===== src/rtl/dec_bank_pkg.sv =====
// Shared types and helpers for the rotating decision bank RAM.
// Bank index type, safe clog2 and modulo bank increment.
package dec_bank_pkg;

  function automatic int clog2_safe(input int n);
    return (n <= 2) ? 1 : $clog2(n);
  endfunction

  localparam int MAX_BANKS  = 16;
  localparam int BANK_IDX_W = clog2_safe(MAX_BANKS);

  typedef logic [BANK_IDX_W-1:0] bank_idx_t;

  function automatic bank_idx_t next_bank(
    input bank_idx_t idx,
    input int        n
  );
    if (int'(idx) >= n - 1) return '0;
    return idx + bank_idx_t'(1);
  endfunction

endpackage


===== src/rtl/RAM_SP_SR_RW.sv =====
// Single-port RAM, synchronous read and write, one port.
// Ports: clk, cs, we, addr, din -> dout (registered, updated on cs && !we).
module RAM_SP_SR_RW #(
  parameter int DATA_WIDTH = 1,
  parameter int ADDR_WIDTH = 8,
  parameter int RAM_DEPTH  = 1 << ADDR_WIDTH
) (
  input  logic                  clk,
  input  logic                  cs,
  input  logic                  we,
  input  logic [ADDR_WIDTH-1:0] addr,
  input  logic [DATA_WIDTH-1:0] din,
  output logic [DATA_WIDTH-1:0] dout
);

  logic [DATA_WIDTH-1:0] r_mem [RAM_DEPTH];

  always_ff @(posedge clk) begin
    if (cs && we)
      r_mem[addr] <= din;
    if (cs && !we)
      dout <= r_mem[addr];
  end

endmodule


===== src/rtl/dec_bank_ram.sv =====
// N-bank rotating decision RAM: writer fills/commits banks, reader reads/releases.
// Ports: wr_* write side, rd_* read side, bank_count, sticky err_wr/err_rd.
module dec_bank_ram
  import dec_bank_pkg::*;
#(
  parameter int DATA_WIDTH = 1,
  parameter int ADDR_WIDTH = 8,
  parameter int RAM_DEPTH  = 1 << ADDR_WIDTH,
  parameter int NUM_BANKS  = 2
) (
  input  logic                             clk,
  input  logic                             rst_n,
  input  logic                             wr_en,
  input  logic [ADDR_WIDTH-1:0]            wr_addr,
  input  logic [DATA_WIDTH-1:0]            wr_data,
  input  logic                             wr_commit,
  output logic                             wr_ready,
  input  logic                             rd_en,
  input  logic [ADDR_WIDTH-1:0]            rd_addr,
  output logic [DATA_WIDTH-1:0]            rd_data,
  output logic                             rd_valid,
  input  logic                             rd_release,
  output logic                             rd_avail,
  output logic [$clog2(NUM_BANKS+1)-1:0]   bank_count,
  output logic                             err_wr,
  output logic                             err_rd
);

  localparam int CNT_W = $clog2(NUM_BANKS + 1);

  bank_idx_t             r_wr_ptr;
  bank_idx_t             r_rd_ptr;
  bank_idx_t             r_rd_bank;
  logic [CNT_W-1:0]      r_count;
  logic                  r_rd_valid;
  logic [DATA_WIDTH-1:0] r_hold;
  logic                  r_err_wr;
  logic                  r_err_rd;

  logic                  w_wr_ok;
  logic                  w_rd_ok;
  logic                  w_we;
  logic                  w_inc;
  logic                  w_dec;
  logic                  w_rd;
  logic [DATA_WIDTH-1:0] w_mux;
  logic [DATA_WIDTH-1:0] w_dout [NUM_BANKS];

  assign w_wr_ok = (r_count < CNT_W'(NUM_BANKS));
  assign w_rd_ok = (r_count != '0);
  assign w_we    = wr_en && w_wr_ok;
  assign w_inc   = wr_commit && w_wr_ok;
  assign w_dec   = rd_release && w_rd_ok;
  assign w_rd    = rd_en && w_rd_ok;

  // When full the write pointer aliases the read bank; the reader
  // owns it then, so the write address is only steered in while ready.
  for (genvar i = 0; i < NUM_BANKS; i++) begin : g_bank
    logic                  w_sel;
    logic [ADDR_WIDTH-1:0] w_addr;
    assign w_sel  = (r_wr_ptr == bank_idx_t'(i)) && w_wr_ok;
    assign w_addr = w_sel ? wr_addr : rd_addr;

    RAM_SP_SR_RW #(
      .DATA_WIDTH (DATA_WIDTH),
      .ADDR_WIDTH (ADDR_WIDTH),
      .RAM_DEPTH  (RAM_DEPTH)
    ) u_ram (
      .clk  (clk),
      .cs   (1'b1),
      .we   (w_we && w_sel),
      .addr (w_addr),
      .din  (wr_data),
      .dout (w_dout[i])
    );
  end

  always_comb begin
    w_mux = '0;
    for (int i = 0; i < NUM_BANKS; i++)
      if (r_rd_bank == bank_idx_t'(i))
        w_mux = w_dout[i];
  end

  always_ff @(posedge clk or negedge rst_n) begin
    if (!rst_n) begin
      r_wr_ptr   <= '0;
      r_rd_ptr   <= '0;
      r_rd_bank  <= '0;
      r_count    <= '0;
      r_rd_valid <= 1'b0;
      r_hold     <= '0;
      r_err_wr   <= 1'b0;
      r_err_rd   <= 1'b0;
    end else begin
      if (w_inc)
        r_wr_ptr <= next_bank(r_wr_ptr, NUM_BANKS);
      if (w_dec)
        r_rd_ptr <= next_bank(r_rd_ptr, NUM_BANKS);
      r_count <= r_count + CNT_W'(w_inc) - CNT_W'(w_dec);
      r_rd_valid <= w_rd;
      if (w_rd)
        r_rd_bank <= r_rd_ptr;
      // Capture the presented word so rd_data holds between reads.
      if (r_rd_valid)
        r_hold <= w_mux;
      if ((wr_en || wr_commit) && !w_wr_ok)
        r_err_wr <= 1'b1;
      if ((rd_en || rd_release) && !w_rd_ok)
        r_err_rd <= 1'b1;
    end
  end

  assign wr_ready   = w_wr_ok;
  assign rd_avail   = w_rd_ok;
  assign bank_count = r_count;
  assign rd_valid   = r_rd_valid;
  assign rd_data    = r_rd_valid ? w_mux : r_hold;
  assign err_wr     = r_err_wr;
  assign err_rd     = r_err_rd;

endmodule

===== config.mk =====
export PLATFORM = asap7
export DESIGN_NAME = dec_bank_ram
export DESIGN_NICKNAME = d
export VERILOG_FILES = /design/src/rtl/dec_bank_pkg.sv /design/src/rtl/RAM_SP_SR_RW.sv /design/src/rtl/dec_bank_ram.sv
export SDC_FILE = /design/constraint.sdc
export NUM_CORES = 1
export LEC_CHECK = 0
export ABC_AREA = 0
export BUFFER_PORTS_ARGS = -buffer_cell BUFx2_ASAP7_75t_R
export CAP_MARGIN = 40
export CORE_MARGIN = 0.5
export CORE_UTILIZATION = 68
export CORNER = BC
export CTS_CLUSTER_DIAMETER = 30
export DETAILED_ROUTE_END_ITERATION = 8
export GPL_TIMING_DRIVEN = 0
export PLACE_DENSITY = 0.89
export SKIP_LAST_GASP = 1
export SLEW_MARGIN = 5
export SYNTH_ARGS = -nofsm -noshare
export SYNTH_HDL_FRONTEND = slang
export SYNTH_SLANG_ARGS = --single-unit

===== constraint.sdc =====
# times in ps, capacitances in fF
create_clock -name clk -period 510 [get_ports clk]
set_input_delay 153 -clock clk [delete_from_list [all_inputs] [get_ports clk]]
set_output_delay 153 -clock clk [all_outputs]
set_load 5 [all_outputs]

==> results of run 1 <==
cell type report:
type	instances	area, um^2
Buffer	359	27.6
Clock buffer	43	11.2
Clock inverter	7	0.875
Fill cell	2990	173
Inverter	161	7.13
Multi-Input combinational cell	2468	240
Sequential cell	523	153
Tap cell	184	5.37
Tie cell	9	0.394
Timing Repair Buffer	29	2.11
final timing paths:
path	to	start	slack, ps	depth (start not counted)
max reg2reg	g_bank[0].u_ram.r_mem[9]	r_wr_ptr[0]	138	12
min in group asynchronous	err_wr	rst_n	69	1
max	rd_avail	bank_count[1]	102	6
max in group asynchronous	bank_count[0]	rst_n	423	1
min	r_rd_bank[0]	r_rd_ptr[0]	40	1
min reg2reg	r_rd_bank[0]	r_rd_ptr[0]	40	1
cell usage in the layout, fill, tap and decap left out, types with 15 or more instances in the layout:
cell        n
AND2x2    165
AND3x1    530
AND4x1     30
AO21x1    348
AO221x1    15
AO32x1     19
AOI21x1   377
BUFx16f    26
BUFx2     347
BUFx3      33
DFFHQNx1  514
INVx1     159
NAND2x1   205
NOR2x1     41
OA211x2    86
OA21x2     47
OAI21x1    52
OAI22x1    37
OR2x2     347
OR3x1     104
OR4x1      16
metal layers:
metal  vias up  track usage [%]  share of wire, %
M6           2            0.935              0.94
M7           -            0.124             0.060
M2       18148             49.5                27
M3        4405             42.3                43
M5          99             5.85               4.2
M4         652             15.7                25
M1       12167                -                 -
report_power, final:
group | leakage (uW) | total, uW | switching (uW) | internal [uW]
registers | 0.0706 | 2260 | 201 | 2060
clock network | 0.0116 | 1210 | 582 | 629
logic | 0.237 | 2860 | 1690 | 1170
total | 0.319 | 6330 | 2470 | 3860
cell families after synthesis:
group,count (synthesis),share of synthesized area [%]
buf+inv,520,8.11
simple gates,1447,29.9
flops,523,35.8
other cells,1,0.0102
xor+xnor,2,0.0750
compound gates,1019,26.1
per-stage QoR:
step / utilization (%) / setup WS [ps]
after floorplan: - / 125
after global placement: 70.2 / 41.8
after detailed placement: 70.2 / 42.9
after CTS: 72.1 / 104
after global routing: 72.1 / 97.1
final: 72.1 / 102
==> results by group, run 1 <==
Outcome
  – Status: completed

Drt
  – ANT nets after route: 0
  – Via density: about 9.4
  – M3 wire len: 5.80 mm
  – Routed vias: between 30,000 and 40,000
  – DRC: 0
  – DR iter-0 viols: 1,046
  – WL M4: 3.35 mm
  – Routed wire per std cell: 3.55 um
  – Routed WL: 13.4 mm
  – Pre-Repair DR Iteration Count: 4
  – DRT M2 WL: around 3.6 mm

Clocking
  – Post-CTS Hold Fix Bufs: 0
  – Post-CTS resize count: 0
  – TritonCTS Sinks: 523
  – CTS tree: done
  – Post-CTS Setup Inserts: 0
  – Clock Path Buffers: 3
  – Number of buffers created by CTS: 28
  – Clk Latency, worst-skew pair: 81 ps
  – CTS Root Cell: BUFx8
  – Worst-path clk slew: 15 ps
  – H-Tree Depth: 1

Yosys
  – Avg Inst Size Synth: about 0.12 um^2
  – Yosys warnings: 1
  – Synth top area cells: DFFHQNx1 (35%), AND3x1 (11%), AOI21x1 (10%)
  – Top_reg_cell synth: DFFHQNx1
  – Post-synth ARST share: 1.72%
  – Synth Cell Area: 428 um^2
  – Synth cell count leaders: AND3x1 (530), DFFHQNx1 (514), AOI21x1 (377)
  – Cells after synthesis: 3,512
  – Most common cell in the netlist: AND3x1
  – Yosys reg bits: 523
  – Yosys top cell area share: 35.0%
  – Cell variety after synth: 44
  – Sequential area share after synthesis: 35.8%
  – Dominant cell type by area after synthesis: DFFHQNx1

STA
  – Least-Margin Pin Slew: 125 ps
  – Final count of hold timing violations: 0
  – Tcrit/Tclk final: 80.1%
  – Fmax: 2450 MHz
  – Fin Setup TNS: 0 ps
  – Max Slew Vio Count: 0
  – Rel. slew slack: 61.0%
  – WHS: between 30 and 40 ps
  – Min Clock Period, post-route: 409 ps
  – Final Skew: 11.1 ps
  – Unrepaired setup endpoints after global routing: no
  – Setup violators final: 0

Placement
  – Gpl congestion: 0.693
  – Dpl cells: 3,733
  – Port Buffers: 29
  – Hpwl dp: ~9.4 mm
  – Placed standard-cell area: 436 um^2

Pwr
  – Pwr/cell area: 14,100 mW/mm^2
  – Total Power: 6330 uW
  – Worst VDD drop: a little under 0.006 V
  – Leak pwr: around 0.32 uW

Finish
  – NumNets Final: ~3,600
  – Finished Cell Area: 448 um^2
  – Layout area overhead: 4.66%
  – Ant diodes: 0
  – Layout cell share with drive strength beyond 1: 31.2%
  – Fin cells: 3,783
  – Top reg by flops: g_bank.u_ram.r_mem
  – Max FFs per register: 512

Critical path
  – CP Data Required Time: 357 ps
  – Largest stage delay on the critical path: 47 ps
  – Crit path buf inv count: 5
  – Crit-path cells: BUFx6f > BUFx6f > BUFx2 > BUFx3 > NAND2x1 > BUFx2
  – Crit start category: flop
  – Worst setup EP type: output pin
  – Critical-path top delay cell: DFFASRHQNx1
  – CP Max Fanout: 10
  – Critical path class: reg2out
  – Cell family with most CP delay: buffers and inverters
  – Crit path DAT: between 200 and 300 ps

Die
  – Initial Util: 68.9%
  – Core area: 621 um^2
  – Boundary Pins: 31
  – Die extent in x: 26.1 um
  – Die height: 26.1 um
  – Core Rows: 92
  – DIE AREA: 680 um^2

Job
  – Max_cap viols: 0

Global route
  – Vias in the first global route: 30,598
  – Largest net degree at the start of global routing: 26
  – Overflow after GRT: 0
  – Total track usage: between 20% and 30%
  – First-pass GRT wire length: 18.7 mm

Worst hold path
  – Hold Path Class: reg2reg
(Power assumes the default switching activity.)
==> run 2, diff against run 1 <==
--- a/config.mk
+++ b/config.mk
@@ -9,12 +9,12 @@
 export BUFFER_PORTS_ARGS = -buffer_cell BUFx2_ASAP7_75t_R
 export CAP_MARGIN = 40
 export CORE_MARGIN = 0.5
-export CORE_UTILIZATION = 68
+export CORE_UTILIZATION = 57
 export CORNER = BC
 export CTS_CLUSTER_DIAMETER = 30
 export DETAILED_ROUTE_END_ITERATION = 8
 export GPL_TIMING_DRIVEN = 0
-export PLACE_DENSITY = 0.89
+export PLACE_DENSITY = 0.8
 export SKIP_LAST_GASP = 1
 export SLEW_MARGIN = 5
 export SYNTH_ARGS = -nofsm -noshare
==> constraint.sdc (replaced) <==
# times in ps, capacitances in fF
create_clock -name clk -period 370 [get_ports clk]
set_input_delay 111 -clock clk [delete_from_list [all_inputs] [get_ports clk]]
set_output_delay 111 -clock clk [all_outputs]
set_load 5 [all_outputs]
==> run 2 against run 1 <==
Against the previous run: the run now ends with negative setup slack unresolved; critical path depth up 4; sequential power increased by 38%; utilization shrank 12 points; critical path type is now reg2reg; largest cell class unchanged.
==> results by group, run 2 (same netlist as run 1, synthesis figures left out) <==
Outcome
  – Status: finished with violations (was completed)
  – Violated checks: negative setup slack

Job
  – Max_cap viols: 0 (unchanged)

Critical path
  – CP Max Fanout: 10 (unchanged)
  – CP Data Required Time: 445 ps (was 357 ps)
  – Critical-path top delay cell: OA211x2 (was DFFASRHQNx1)
  – Cell family with most CP delay: compound AO/OA/AOI/OAI gates (was buffers and inverters)
  – Worst Setup SP: bank_count[1] (unchanged)
  – Crit path DAT: 450 ps (was 256 ps)
  – Crit-path cells: BUFx6f > BUFx6f > AO211x2 > AOI211x1 > OA211x2 > OR4x1 > AO221x1 > OR4x1 > AO22x1 > OA31x2 (was BUFx6f > BUFx6f > BUFx2 > BUFx3 > NAND2x1 > BUFx2)
  – Largest stage delay on the critical path: 59 ps (was 47 ps)
  – Crit start category: flop (unchanged)
  – Critical path class: reg2reg (was reg2out)
  – RR Startpoint: bank_count[1] (was r_wr_ptr[0])
  – Worst setup EP type: flop (was output pin)
  – Crit path buf inv count: 2 (was 5)

Clocking
  – Clock Path Buffers: 3 (unchanged)
  – H-Tree Depth: 1 (unchanged)
  – CTS tree: done (unchanged)
  – Post-CTS resize count: 0 (unchanged)
  – Number of buffers created by CTS: 27 (was 28)
  – Worst-path clk slew: 16 ps (was 15 ps)
  – TritonCTS Sinks: 523 (unchanged)
  – CTS Root Cell: BUFx8 (unchanged)
  – Post-CTS Hold Fix Bufs: 0 (unchanged)
  – Clk Latency, worst-skew pair: 83 ps (was 81 ps)
  – Post-CTS Setup Inserts: 0 (unchanged)

Pwr
  – Worst VDD drop: 0.00762 V (was 0.00587 V)
  – Switching Fraction: 39.2% (was 39.0%)
  – Net Switching: 3390 uW (was 2470 uW)
  – Total Power: 8660 uW (was 6330 uW)
  – Seq pwr share: 35.9% (was 35.7%)
  – Clock Power Share: 18.6% (was 19.1%)
  – Leak pwr: 0.319 uW (about the same)
  – Logic pwr share: 45.5% (was 45.2%)
  – Internal power: 5270 uW (was 3860 uW)
  – Pwr/cell area: 19,300 mW/mm^2 (was 14,100 mW/mm^2)

STA
  – Fin Setup TNS: -4.54 ps (was 0 ps)
  – Final Skew: 15.5 ps (was 11.1 ps)
  – Setup violators final: 1 (was 0)
  – WHS: 24.5 ps (was 39.5 ps)
  – Max Slew Vio Count: 0 (unchanged)
  – Fmax: 2670 MHz
  – Unrepaired setup endpoints after global routing: no (unchanged)
  – Tcrit/Tclk final: 101%
  – Min Clock Period, post-route: 375 ps
  – Least-Margin Pin Slew: 138 ps (was 125 ps)
  – Final count of hold timing violations: 0 (unchanged)
  – Worst setup margin: -4.54 ps (was 102 ps)
  – Rel. slew slack: 56.8% (was 61.0%)

Placement
  – Gpl congestion: 0.680 (was 0.693)
  – Dpl cells: 3,802 (was 3,733)
  – Port Buffers: 29 (unchanged)
  – Pre-CTS WS: -58.0 ps (was 42.9 ps)
  – Hpwl dp: 9.33 mm (was 9.39 mm)

Drt
  – Routed wire per std cell: 3.52 um (was 3.55 um)
  – ANT nets after route: 0 (unchanged)
  – DRT M2 WL: 4.13 mm (was 3.57 mm)
  – DR iter-0 viols: 1,015 (was 1,046)
  – Via density: 9.09 (was 9.38)
  – WL M4: 2.98 mm (was 3.35 mm)
  – Routed vias: 34,983 (was 35,473)
  – Pre-Repair DR Iteration Count: 6 (was 4)
  – Routed WL: 13.6 mm (was 13.4 mm)
  – Uppermost layer routed: M7 (unchanged)
  – DRC: 0 (unchanged)
  – M3 wire len: 5.96 mm (was 5.80 mm)

Finish
  – Filler Cell Count: 4,000 (was 2,990)
  – Top reg by flops: g_bank.u_ram.r_mem (unchanged)
  – Layout cell share with drive strength beyond 1: 31.1% (was 31.2%)
  – Most common cell after layout, fill and taps aside: AND3x1 (unchanged)
  – NumNets Final: 3,600 (was 3,602)
  – Most frequent cells in the layout: AND3x1 (530), DFFHQNx1 (514), AOI21x1 (377) (unchanged)
  – Fin cells: 3,849 (was 3,783)
  – Layout area overhead: 4.96% (was 4.66%)
  – Max FFs per register: 512 (unchanged)
  – Ant diodes: 0 (unchanged)

Global route
  – Total track usage: 19.7% (was 23.0%)
  – Vias in the first global route: 28,787 (was 30,598)
  – First-pass GRT wire length: 18.7 mm (about the same)
  – Largest net degree at the start of global routing: 27 (was 26)
  – Overflow after GRT: 0 (unchanged)

Die
  – Initial Util: 57.4% (was 68.9%)
  – Core Rows: 101 (was 92)
  – DIE AREA: 806 um^2 (was 680 um^2)
  – Die extent in x: 28.4 um (was 26.1 um)
  – Die height: 28.4 um (was 26.1 um)
  – Boundary Pins: 31 (unchanged)
  – Core area: 745 um^2 (was 621 um^2)

Worst hold path
  – Hold Path Class: in2async (was reg2reg)
[run 2: changes by cell type in the layout (fill, tap and decap cells not counted)]
cell,previous run,this run
BUFx2,347,344
BUFx12,5,7
BUFx16f,26,24
INVx3,5,3
INVx6,0,2
BUFx24,1,0
CKINVDCx14,1,0
CKINVDCx5p33,0,1
INVx5,1,2
[run 2: power groups by stage]
stage          clock network [uW]  logic (uW)  registers (uW)
3_5_place_dp                    0        3810            3190
3_3_place_gp                    0        3790            3190
4_1_cts                      1590        3810            3110
5_1_grt                      1640        3970            3120
2_1_floorplan                   0        3140            3170
6_report                     1610        3940            3110
[run 2: worst paths after layout]
check	cells past startpoint	endpoint	slack [ps]
hold reg to reg	1	r_rd_bank[0]	43
min in group clk	1	r_rd_bank[0]	43
setup reg to reg	10	g_bank[1].u_ram.dout	-5
hold / removal	1	err_wr	24
max in group asynchronous	1	bank_count[1]	327
setup / recovery	10	g_bank[1].u_ram.dout	-5
[run 2: per-layer routing]
metal | global-route usage (%) | vias up
M5 | 3.49 | 54
M1 | - | 12162
M6 | 0.819 | 4
M3 | 36.5 | 3825
M7 | 0.0208 | -
M2 | 45.1 | 18524
M4 | 11.6 | 414
[run 2: metrics by stage]
step / util [%] / cell area, um^2
finish: 60.3 / 449
CTS: 60.3 / 449
global placement: 58.7 / 438
floorplan: - / 428
detailed placement: 58.7 / 438
global route: 60.3 / 449
[run 2: cell type report]
class                           count  area, um^2  share of cell area, %
Clock inverter                      8       0.977                  0.218
Tie cell                            9       0.394                 0.0877
Clock buffer                       40        10.5                   2.33
Multi-Input combinational cell   2468         240                   53.4
Buffer                            358        27.5                   6.13
Timing Repair Buffer               29        2.11                  0.471
Tap cell                          253        7.38                   1.64
Inverter                          161        7.13                   1.59
Sequential cell                   523         153                   34.1
==> run 3, diff against run 2 <==
--- a/config.mk
+++ b/config.mk
@@ -14,7 +14,7 @@
 export CTS_CLUSTER_DIAMETER = 30
 export DETAILED_ROUTE_END_ITERATION = 8
 export GPL_TIMING_DRIVEN = 0
-export PLACE_DENSITY = 0.8
+export PLACE_DENSITY = 0.81
 export SKIP_LAST_GASP = 1
 export SLEW_MARGIN = 5
 export SYNTH_ARGS = -nofsm -noshare
==> run 3 against run 2 <==
Against the previous run: the run still ends with negative setup slack unresolved; setup slack improved by 3.8 ps; hold slack improved by 3.7 ps; cell area increased by 0.12%; highest routed layer is now M6; die area stayed put; sequential share of layout area about the same; largest cell class unchanged.
==> results by group, run 3 (same netlist as run 1, synthesis figures left out) <==
Job
  – Max_cap viols: 0 (unchanged)

Critical path
  – FF-to-FF path depth: 10 (unchanged)
  – Crit start category: flop (unchanged)
  – CP Max Fanout: 10 (unchanged)
  – Crit path DAT: 447 ps (was 450 ps)
  – RR Startpoint: bank_count[1] (unchanged)
  – Crit-path cells: BUFx6f > BUFx6f > AO211x2 > AOI211x1 > OA211x2 > OR4x1 > AO221x1 > OR4x1 > AO22x1 > OA31x2 (unchanged)
  – Critical path class: reg2reg (unchanged)
  – Worst setup EP type: flop (unchanged)
  – CP Data Required Time: 447 ps (was 445 ps)
  – Reg2reg end: g_bank[1].u_ram.dout (unchanged)
  – Critical-path top delay cell: OA211x2 (unchanged)
  – R2R setup slack: -0.7 ps (was -5 ps)
  – Largest stage delay on the critical path: 58 ps (was 59 ps)

Finish
  – Ant diodes: 0 (unchanged)
  – Final Util: 60.3% (about the same)
  – Fin cells: 3,851 (was 3,849)
  – Layout area overhead: 5.09% (was 4.96%)
  – Layout cell share with drive strength beyond 1: 31.2% (was 31.1%)
  – Max FFs per register: 512 (unchanged)
  – NumNets Final: 3,601 (was 3,600)
  – Most frequent cells in the layout: AND3x1 (530), DFFHQNx1 (514), AOI21x1 (377) (unchanged)
  – Top reg by flops: g_bank.u_ram.r_mem (unchanged)
  – Filler Cell Count: 3,987 (was 4,000)
  – Most common cell after layout, fill and taps aside: AND3x1 (unchanged)

Clocking
  – Worst-path clk slew: 16 ps (about the same)
  – Number of buffers created by CTS: 27 (unchanged)
  – Post-CTS Setup Inserts: 0 (unchanged)
  – Post-CTS Hold Fix Bufs: 0 (unchanged)
  – H-Tree Depth: 1 (unchanged)
  – Post-CTS resize count: 0 (unchanged)
  – Clock Path Buffers: 3 (unchanged)
  – CTS Root Cell: BUFx8 (unchanged)
  – Clk Latency, worst-skew pair: 78 ps (was 83 ps)
  – TritonCTS Sinks: 523 (unchanged)
  – CTS tree: done (unchanged)

Drt
  – ANT nets after route: 0 (unchanged)
  – DR iter-0 viols: 1,013 (was 1,015)
  – Routed vias: 34,861 (was 34,983)
  – DRC: 0 (unchanged)
  – Routed WL: 13.4 mm (was 13.6 mm)
  – Via density: 9.05 (was 9.09)
  – Routed wire per std cell: 3.49 um (was 3.52 um)
  – Pre-Repair DR Iteration Count: 5 (was 6)

Pwr
  – Seq pwr share: 35.7% (was 35.9%)
  – Leak pwr: 0.319 uW (about the same)
  – Pwr/cell area: 19,300 mW/mm^2 (about the same)
  – Logic pwr share: 45.2% (was 45.5%)
  – Total Power: 8690 uW (was 8660 uW)
  – Switching Fraction: 38.9% (was 39.2%)
  – Worst VDD drop: 0.00701 V (was 0.00762 V)
  – Clock Power Share: 19.0% (was 18.6%)
  – Internal power: 5310 uW (was 5270 uW)
  – Net Switching: 3380 uW (was 3390 uW)

Die
  – Boundary Pins: 31 (unchanged)
  – Core area: 745 um^2 (unchanged)
  – Initial Util: 57.4% (unchanged)
  – Die height: 28.4 um (unchanged)
  – Die extent in x: 28.4 um (unchanged)
  – DIE AREA: 806 um^2 (unchanged)
  – Core Rows: 101 (unchanged)

STA
  – Fmax: 2700 MHz (was 2670 MHz)
  – Final Skew: 8.34 ps (was 15.5 ps)
  – WHS: 28.2 ps (was 24.5 ps)
  – Final count of hold timing violations: 0 (unchanged)
  – Setup violators final: 1 (unchanged)
  – Worst setup margin: -0.713 ps (was -4.54 ps)
  – Tcrit/Tclk final: 100% (was 101%)
  – Unrepaired setup endpoints after global routing: no (unchanged)
  – Rel. slew slack: 58.9% (was 56.8%)
  – Max Slew Vio Count: 0 (unchanged)
  – Min Clock Period, post-route: 371 ps (was 375 ps)
  – Least-Margin Pin Slew: 132 ps (was 138 ps)

Placement
  – Dpl cells: 3,802 (unchanged)
  – Gpl congestion: 0.680 (about the same)
  – Hpwl dp: 9.30 mm (was 9.33 mm)
  – Port Buffers: 29 (unchanged)

Global route
  – M3 Usage GRT: 36.5% (about the same)
  – Vias in the first global route: 28,843 (was 28,787)
  – Grt M4 use: 11.4% (was 11.6%)
  – GRT busiest layer: M2 (unchanged)
  – Total track usage: 19.5% (was 19.7%)
  – Largest net degree at the start of global routing: 26 (was 27)
  – Overflow after GRT: 0 (unchanged)
  – GRT M2 Usage: 44.6% (was 45.1%)
  – First-pass GRT wire length: 18.5 mm (was 18.7 mm)

Outcome
  – Status: finished with violations (unchanged)
  – Violated checks: negative setup slack (unchanged)

Worst hold path
  – Hold Path Class: in2async (unchanged)
run 3: cell count changes in the layout (fill, tap and decap cells not counted):
cell / delta
BUFx2: +3
BUFx12: -2
BUFx24: +2
BUFx4f: +1
CKINVDCx5p33: -1
CKINVDCx8: +1
INVx3: -1
INVx6: -1
run 3: per-stage QoR:
step / setup slack, ps / setup TNS, ps / cell area, um^2
floorplan: 27.4 / 0 / 428
detailed placement: -58.3 / -14930 / 438
global placement: -58.7 / -14831 / 438
finish: -0.713 / -0.713 / 450
global route: 2.40 / 0 / 450
CTS: 8.18 / 0 / 450
run 3: per-layer routing:
metal,part of all wire [%],wire length [um]
M7,0,0
M6,0.51,69
M5,3.0,408
M4,23,3040
M3,44,5920
M2,30,3980
run 3: area by class of cell:
| class | instances | area, um^2 | share of cell area, % |
|---|---|---|---|
| clock buffer | 43 | 11.1 | 2.48 |
| timing repair buffer | 29 | 2.11 | 0.470 |
| buffer | 359 | 27.6 | 6.13 |
| tap | 253 | 7.38 | 1.64 |
| clock inverter | 6 | 0.787 | 0.175 |
| multi-input combinational | 2468 | 240 | 53.3 |
| inverter | 161 | 7.13 | 1.59 |
| sequential | 523 | 153 | 34.1 |
| tie | 9 | 0.394 | 0.0875 |
run 3: power groups by stage:
stage | registers, uW | logic [uW] | clock network (uW)
detailed placement | 3190 | 3800 | 0
global route | 3120 | 3970 | 1690
floorplan | 3170 | 3140 | 0
global placement | 3190 | 3790 | 0
CTS | 3110 | 3810 | 1630
finish | 3110 | 3930 | 1660
run 3: worst max-delay path by stage:
stage	startpoint	endpoint	slack [ps]	depth (start not counted)
after floorplan	rd_addr[0]	g_bank[1].u_ram.r_mem[18]	27	11
after global placement	rd_addr[0]	g_bank[1].u_ram.r_mem[212]	-59	12
after detailed placement	rd_addr[0]	g_bank[1].u_ram.r_mem[72]	-58	12
after CTS	bank_count[1]	rd_avail	8	6
after global routing	bank_count[1]	g_bank[1].u_ram.dout	2	10
final	bank_count[1]	g_bank[1].u_ram.dout	-0.7	10
run 3: worst max-delay path: cells and delay by family (launching register included):
kind                   cells  cell delay, ps
AOI/OAI and AO/OA          6             208
buffers and inverters      2              37
and+or+nand+nor            2              65
DFF                        1              46
